--- src/rtl/piso_tx8.sv ---
// piso_tx8: framed serial transmitter (start 0, data LSB first, stop 1).
// One frame per WIDTH+2 cycles; back-to-back loads leave no idle gap.
module piso_tx8 #(
    parameter int WIDTH = 8
) (
    input  logic             clk,
    input  logic             res,
    input  logic             load,
    input  logic [WIDTH-1:0] d,
    output logic             sout,
    output logic             busy,
    output logic             done
);

    localparam int CW = $clog2(WIDTH + 2);
    localparam logic [CW-1:0] LAST = CW'(WIDTH + 1);

    typedef enum logic {
        IDLE,
        SEND
    } state_t;

    state_t             state;
    logic [WIDTH+1:0]   frame;
    logic [CW-1:0]      cnt;

    always_ff @(posedge clk or posedge res) begin
        if (res) begin
            state <= IDLE;
            frame <= '1;
            cnt   <= '0;
            done  <= 1'b0;
        end else begin
            done <= 1'b0;
            unique case (state)
                IDLE: begin
                    if (load) begin
                        frame <= {1'b1, d, 1'b0};
                        cnt   <= '0;
                        state <= SEND;
                    end
                end
                SEND: begin
                    if (cnt == LAST) begin
                        done <= 1'b1;
                        if (load) begin
                            frame <= {1'b1, d, 1'b0};
                            cnt   <= '0;
                        end else begin
                            frame <= '1;
                            cnt   <= '0;
                            state <= IDLE;
                        end
                    end else begin
                        frame <= {1'b1, frame[WIDTH+1:1]};
                        cnt   <= cnt + 1'b1;
                    end
                end
            endcase
        end
    end

    // Frame register holds all 1s whenever idle, so bit 0 is the line directly.
    assign sout = frame[0];
    assign busy = (state == SEND);

endmodule

--- config.mk ---
export PLATFORM = ihp-sg13g2
export DESIGN_NAME = piso_tx8
export DESIGN_NICKNAME = d
export VERILOG_FILES = /design/src/rtl/piso_tx8.sv
export SDC_FILE = /design/constraint.sdc
export NUM_CORES = 1
export LEC_CHECK = 0
export ABC_AREA = 1
export BUFFER_PORTS_ARGS = -buffer_cell sg13g2_buf_2
export CELL_PAD_IN_SITES_DETAIL_PLACEMENT = 1
export CELL_PAD_IN_SITES_GLOBAL_PLACEMENT = 1
export CORE_AREA = 18 18 81 84
export CTS_CLUSTER_SIZE = 7
export DETAILED_ROUTE_END_ITERATION = 8
export DIE_AREA = 0 0 99 102
export GPL_ROUTABILITY_DRIVEN = 1
export GPL_TIMING_DRIVEN = 0
export PLACE_DENSITY_LB_ADDON = 0.1
export SLEW_MARGIN = 10
export SYNTH_ARGS = -nofsm -noshare
export SYNTH_HDL_FRONTEND = slang
export SYNTH_SLANG_ARGS = --single-unit
--- constraint.sdc ---
create_clock -name clk -period 2 [get_ports clk]
set_input_delay 0.5 -clock clk [delete_from_list [all_inputs] [get_ports clk]]
set_output_delay 0.5 -clock clk [all_outputs]
set_load 0.1 [all_outputs]
### After elaboration in Yosys (flattened, before gate mapping)

Cells that the tools add are included.

| storage, ports and cells | value |
|---|---|
| flip-flop bits (word level) | 16 |
| output and inout bits | 3 |

| operators by class | value |
|---|---|
| $add $sub $neg | 1 |
| equality and inequality tests | 2 |
| muxes and demuxes | 12 |
| bitwise gates (word level) | 1 |

Operator list:

| cell | count |
|---|---|
| $mux 10 | 2 |
| $pmux 10 s2 | 1 |
| $mux 9 | 1 |
| $mux 4 | 2 |
| $pmux 4 s2 | 1 |
| $add 4x1->4 const B | 1 |
| $eq 4x4->1 const B | 1 |
| $mux 1 | 4 |
| $ne 2x2->1 const B | 1 |
| $pmux 1 s2 | 1 |
| $not 1->1 | 1 |

### Logic depth before layout (Yosys ltp)

Gate-level depths: netlist of the first run.

| depth | value |
|---|---|
| word-level depth | 3 |
| mapped depth | 7 |

### Least setup slack after synthesis of the first run

No wires, ideal clock.

| timing | value |
|---|---|
| path type | register to register |
| start | reg state, in the netlist busy |
| end | reg frame[2] |
| library setup time | 118 ps |
| arrival | 955 ps |
| slack | 928 ps |
| cell stages (with the launch flop) | 6 |
| cell sequence | dfrbpq_1 > buf_2 > buf_2 > a21oi_1 > nor2_1 > nor2b_1 |

| between the ends | value |
|---|---|
| cells in the longest elaborated chain, start to end | 2 |
| elaborated cells between the ends (all ways) | 3 |
| classes of those cells | eq/ne: 1; mux: 1; bitwise: 1 |

RTL lines:

| what | RTL line | source |
|---|---|---|
| start, declared | 23 | `state_t state;` |
| start signal, assigned | 29 | `state <= IDLE;` |
| start signal, assigned | 40 | `state <= SEND;` |
| start signal, assigned | 52 | `state <= IDLE;` |
| $not 1->1 | - |  |
| $pmux 10 s2 / $ne 2x2->1 (equally long branches) | - |  |
| end signal, assigned | 38 | `frame <= {1'b1, d, 1'b0};` |
| end signal, assigned | 47 | `frame <= {1'b1, d, 1'b0};` |
| end signal, assigned | 55 | `frame <= {1'b1, frame[WIDTH+1:1]};` |
| end, declared | 24 | `logic [WIDTH+1:0] frame;` |

Parallel ways exist; a longest one is shown, timed or not.
A chain may end at the register's enable or synchronous reset.

### Worst setup path in the final report of the first run

| timing | value |
|---|---|
| start | reg state, in the netlist busy |
| end | reg frame[3] |

The elaborated chain is that of the path after synthesis.

==> metrics, run 1 <==
status=completed; Crit Path Category=reg2reg; top routing layer in use=Metal4; CTS Sinks=15; gr ovfl total=0; first element of the critical path=busy; Placeable Area=4010 um^2; Resized Gates After CTS=0; clk slew on worst S/H paths=0.06 ns; final worst slack=0.8825 ns; # fillers=302; synth cell count leaders=15 x dfrbpq_1, 13 x nand2_1, 11 x nand3_1, 9 x a21oi_1, 9 x nor2_1; Final ANT Viol Nets=0; vias in the first global route=733; setup violators final=0; io pins=14; worst-path maximum fanout=8; clock latency on the worst-skew pair=0.19 ns; top-count cell post-synth=dfrbpq_1; cells after synthesis=91; Slew @ Worst Pin=0.3206 ns; Req. time, crit path=2.08 ns; Final Net Count=129; clk buf depth=2; R2R Path Start=busy; GP Congestion=0.4593; Synth cell types=17; Ys Warns=1; CP Capture Type=flop; pre-CTS setup slack=0.7075 ns; setup_tns=0 ns; syn_nets=102; WL Metal4=7 um; Synth Register Bits=15; Setup Buffers After CTS=0; CTS Buf Count=5; layout cell share with drive strength beyond 1=20.51%; gr usage total=4.245%; WL Metal3=1.204 mm; VDD IR max=3.160 mV; crit path DAT=1.20 ns; PwrDens=641.8 nW/um^2; WHS Path Cells=2; CTS Hold Bufs=0; max_slew headroom=87.21%; tap cells=0; port bufs=13; post-synth top area share=53.01%; largest net degree at the start of global routing=9; Starting DRT DRC Count=55; final WL=2.626 mm; Final Critical Period=1.118 ns; Leakage Power=145.2 nW; syn_area_per_cell=15.23 um^2; Max Cap Viol=0; max-fanout violation count=0; crit start category=flop; Root Driver=buf_2; Post-synth top flop=dfrbpq_1; Die W=99 um; RSZ-0062 raised after global routing=no; DRT Metal2 WL=1.414 mm; Synth area leader=dfrbpq_1; ANT cells=0; area grow syn2layout=15.84%; Register-to-Register Path Depth=7; DRC errors left=0; Die Area=10,100 um^2; min-delay worst type=reg2reg; via density per instance=5.487; First-pass DRT Iterations=2; post-DR wirelength/cell=22.44 um; Hold Violations, Final=0; Die Span Y=102 um; DP Wirelength=1.964 mm; Cell Rows=17; H-tree depth=2; Tcrit/Tclk final=55.88%; sequential fraction of the synthesis area=53.01%; Vias=642; achievable frequency=894.8 MHz; Synth Cell Area=1386 um^2; CTS tree=done; max-slew violations=0; final worst clock skew=0.008607 ns; Hold Crit Start=frame[8]; first-pass GRT wire length=4.449 mm; Synth area leaders=dfrbpq_1 53%, nand3_1 7.2%, nand2_1 6.8%; initial antenna violation count=0; Starting Density=34.57%
-- power breakdown --
part / switching, mW / internal, mW / total, mW
Clock: 0.0719 / 0.0510 / 0.123
Sequential: 0.0515 / 0.561 / 0.613
Combinational: 0.167 / 0.128 / 0.295
-- per-stage QoR --
step                      hold WS, ns  utilization, %  instances  cell area [um^2]  power (mW)
after CTS                      0.3124           40.05        117              1606       1.040
final                          0.3106           40.05        117              1606       1.031
after floorplan                0.2679               -         91              1386      0.8451
after global routing           0.3334           40.05        117              1606       1.097
after global placement         0.2852           37.51        104              1504      0.9034
after detailed placement       0.2829           38.78        111              1555      0.9177
-- worst max-delay path, stage by stage, from the launching register on --
cell and delay, ns:
dfrbpq_1 0.21, buf_2 0.10, buf_1 0.17, buf_2 0.13
buf_1 0.18, a21oi_1 0.11, nor2_1 0.08, nor2b_1 0.04
-- final cells by class --
class / instances / area [um^2] / area share [%]
buffer: 3 / 25.40 / 1.582
clock buffer: 5 / 45.36 / 2.825
clock inverter: 1 / 5.443 / 0.3390
inverter: 5 / 29.03 / 1.808
multi-input combinational: 68 / 596.9 / 37.18
sequential: 15 / 734.8 / 45.76
timing repair buffer: 20 / 168.7 / 10.51
-- layer usage --
metal | vias to the layer above | GRT usage, %
Metal1 | 358 | -
Metal2 | 280 | 10.30
Metal3 | 4 | 6.986
Metal4 | 0 | 0
Metal5 | - | 0
-- registers in the layout, summed over array words and instances, names as in the netlist --
signal	count
busy	1
frame	9
cnt	4
done	1
-- worst paths after layout --
| kind | slack, ns | to |
|---|---|---|
| min in group asynchronous | 0.77 | frame[3] |
| max in group asynchronous | 1.17 | cnt[1] |
| max | 0.88 | frame[3] |
| min | 0.31 | frame[8] |
| max reg2reg | 0.88 | frame[3] |
| min reg2reg | 0.31 | frame[8] |
-- cells in the final DEF (no fill, tap or decap), drive strengths merged --
cell     n
inv      6
xnor2    1
buf     28
nand3b   1
a21oi    9
nor2b    8
nand2   15
nand2b   8
dfrbpq  15
nor2    10
nand3   11
xor2     1
o21ai    4
-- cell families (layout without fill, tap and decap cells) --
| logic type | after synthesis | in the layout | share of synthesized area, % |
|---|---|---|---|
| AOI/OAI and AO/OA | 13 | 13 | 8.508 |
| xor gates and xnor gates | 2 | 2 | 2.094 |
| buffers and inverters | 8 | 34 | 3.927 |
| DFF | 15 | 15 | 53.01 |
| and+or+nand+nor | 53 | 53 | 32.46 |
Note: power is estimated with default switching activity, not from simulation.
==> inputs of run 2 (changes only) <==
clock period = 1.06 ns   (was 2 ns; I/O delays follow)
==> metrics, run 2 (same netlist as run 1, synthesis figures left out) <==
max_slew headroom=90.95%; CTS tree=done; final worst slack=0.09953 ns; H-tree depth=2; DRT Metal2 WL=1.321 mm; Hold Violations, Final=0; initial antenna violation count=0; PwrDens=1208 nW/um^2; Die Span Y=102 um; sequential power share=58.3%; P_int=1.432 mW; post-DR wirelength/cell=22.33 um; Cell Rows=17; min-delay worst type=in2reg; CP Capture Type=flop; Largest regs=frame (9), cnt (4); Switch Pwr=0.5576 mW; Final Net Count=130; Crit Path Category=reg2reg; Starting DRT DRC Count=17; vias in the first global route=745; Leakage Power=142.2 nW; Vias=670; Final Critical Period=0.9605 ns; WL Metal3=1.348 mm; DP Wirelength=1.955 mm; final core occ=41.09%; design area=1647 um^2; largest reg by FF count=frame; largest net degree at the start of global routing=9; clk slew on worst S/H paths=0.06 ns; Final ANT Viol Nets=0; Tcrit/Tclk final=90.61%; Slew @ Worst Pin=0.2270 ns; most frequent cells in the layout=23 x buf_2, 13 x dfrbpq_1, 12 x nand2_1, 11 x nand3_1; Root Driver=buf_2; commonest non-fill, non-tap cell in the layout=buf_2; max-slew violations=0; final worst clock skew=0.01140 ns; Die W=99 um; GP Congestion=0.4691; worst-path maximum fanout=8; via density per instance=5.583; crit start category=flop; First-pass DRT Iterations=3; WL Metal4=9 um; final WL=2.679 mm; crit path DAT=1.03 ns; switching share of total power=28.02%; Crit path max-delay family=buffers and inverters; most frequent CP cell=buf_2; achievable frequency=1041 MHz; Placement Cell Area=1557 um^2; Die Area=10,100 um^2; io pins=14; Req. time, crit path=1.13 ns; layout cell share with drive strength beyond 1=25.83%; clock latency on the worst-skew pair=0.19 ns; DRC errors left=0; CP Cell Sequence=buf_2 > buf_2 > buf_2 > buf_2 > a21oi_1 > nor2_1 > nor2b_1; first-pass GRT wire length=4.564 mm; VDD IR max=6.587 mV; setup violators final=0; Max Cap Viol=0; pre-CTS setup slack=-0.03362 ns; max incr delay on CP=0.20 ns; CTS Sinks=15; Placeable Area=4010 um^2; ANT cells=0; status=completed; clk buf depth=2; port bufs=13; tap cells=0; Clock Power Share=13.1%; Comb pwr share=28.6%; Starting Density=34.57%; Slowest-stage cell, CP=dfrbpq_2; max-fanout violation count=0; area grow syn2layout=18.85%; crit path buf inv count=4; max reg flops=9; gr ovfl total=0; CTS Buf Count=5; RSZ-0062 raised after global routing=no; gr usage total=4.328%; Hold WS=0.2139 ns
==> run 2: worst reg2reg max path, stage delays in order, from the launching register on <==
cell and delay (ns):
dfrbpq_2 0.20, buf_2 0.09, buf_2 0.14, buf_2 0.11, buf_2 0.13, a21oi_1 0.08, nor2_1 0.06, nor2b_1 0.03
==> run 2: final timing paths <==
| check | startpoint | endpoint | slack, ns | depth (start not counted) |
|---|---|---|---|---|
| max in group asynchronous | res | done | 0.48 | 3 |
| worst min-delay path | d[7] | frame[8] | 0.21 | 2 |
| worst max-delay path | busy | frame[7] | 0.1 | 7 |
| worst min register to register | frame[8] | frame[8] | 0.31 | 2 |
| worst max register to register | busy | frame[7] | 0.1 | 7 |
| min in group asynchronous | res | frame[5] | 0.52 | 3 |
==> run 2: what timing repair did <==
item / CTS / global route
setup buffers: 0 / 1
setup endpoints to repair: 7 / 13
hold buffers: 0 / 0
pin swaps: 0 / 0
gates resized for setup: 1 / 4
==> run 2: metal layers <==
layer	part of all wire (%)	GRT usage, %	vias up
Metal4	0.34	0	0
Metal2	49	9.403	306
Metal5	0	0	-
Metal3	50	7.990	2
Metal1	-	-	362
==> run 2: power by group through the flow <==
stage               Sequential [mW]  Clock, mW  Combinational [mW]
detailed placement             1.17          0               0.562
global placement               1.17          0               0.539
finish                         1.16      0.261               0.569
floorplan                      1.19          0               0.402
global route                   1.18      0.303               0.645
CTS                            1.16      0.271               0.567
==> run 2: per-stage QoR <==
step                      cells  TNS (ns)  total power, mW
after floorplan              91         0            1.596
after global placement      104         0            1.707
after detailed placement    111   -0.1619            1.733
after CTS                   119         0            1.997
after global routing        120         0            2.131
final                       120         0            1.990
==> run 2: layout make-up <==
cell class	count	area [um^2]
Fill cell	303	2362
Clock inverter	1	5.443
Buffer	3	25.40
Sequential cell	15	738.5
Clock buffer	7	59.88
Inverter	5	29.03
Multi-Input combinational cell	68	600.6
Timing Repair Buffer	21	188.7
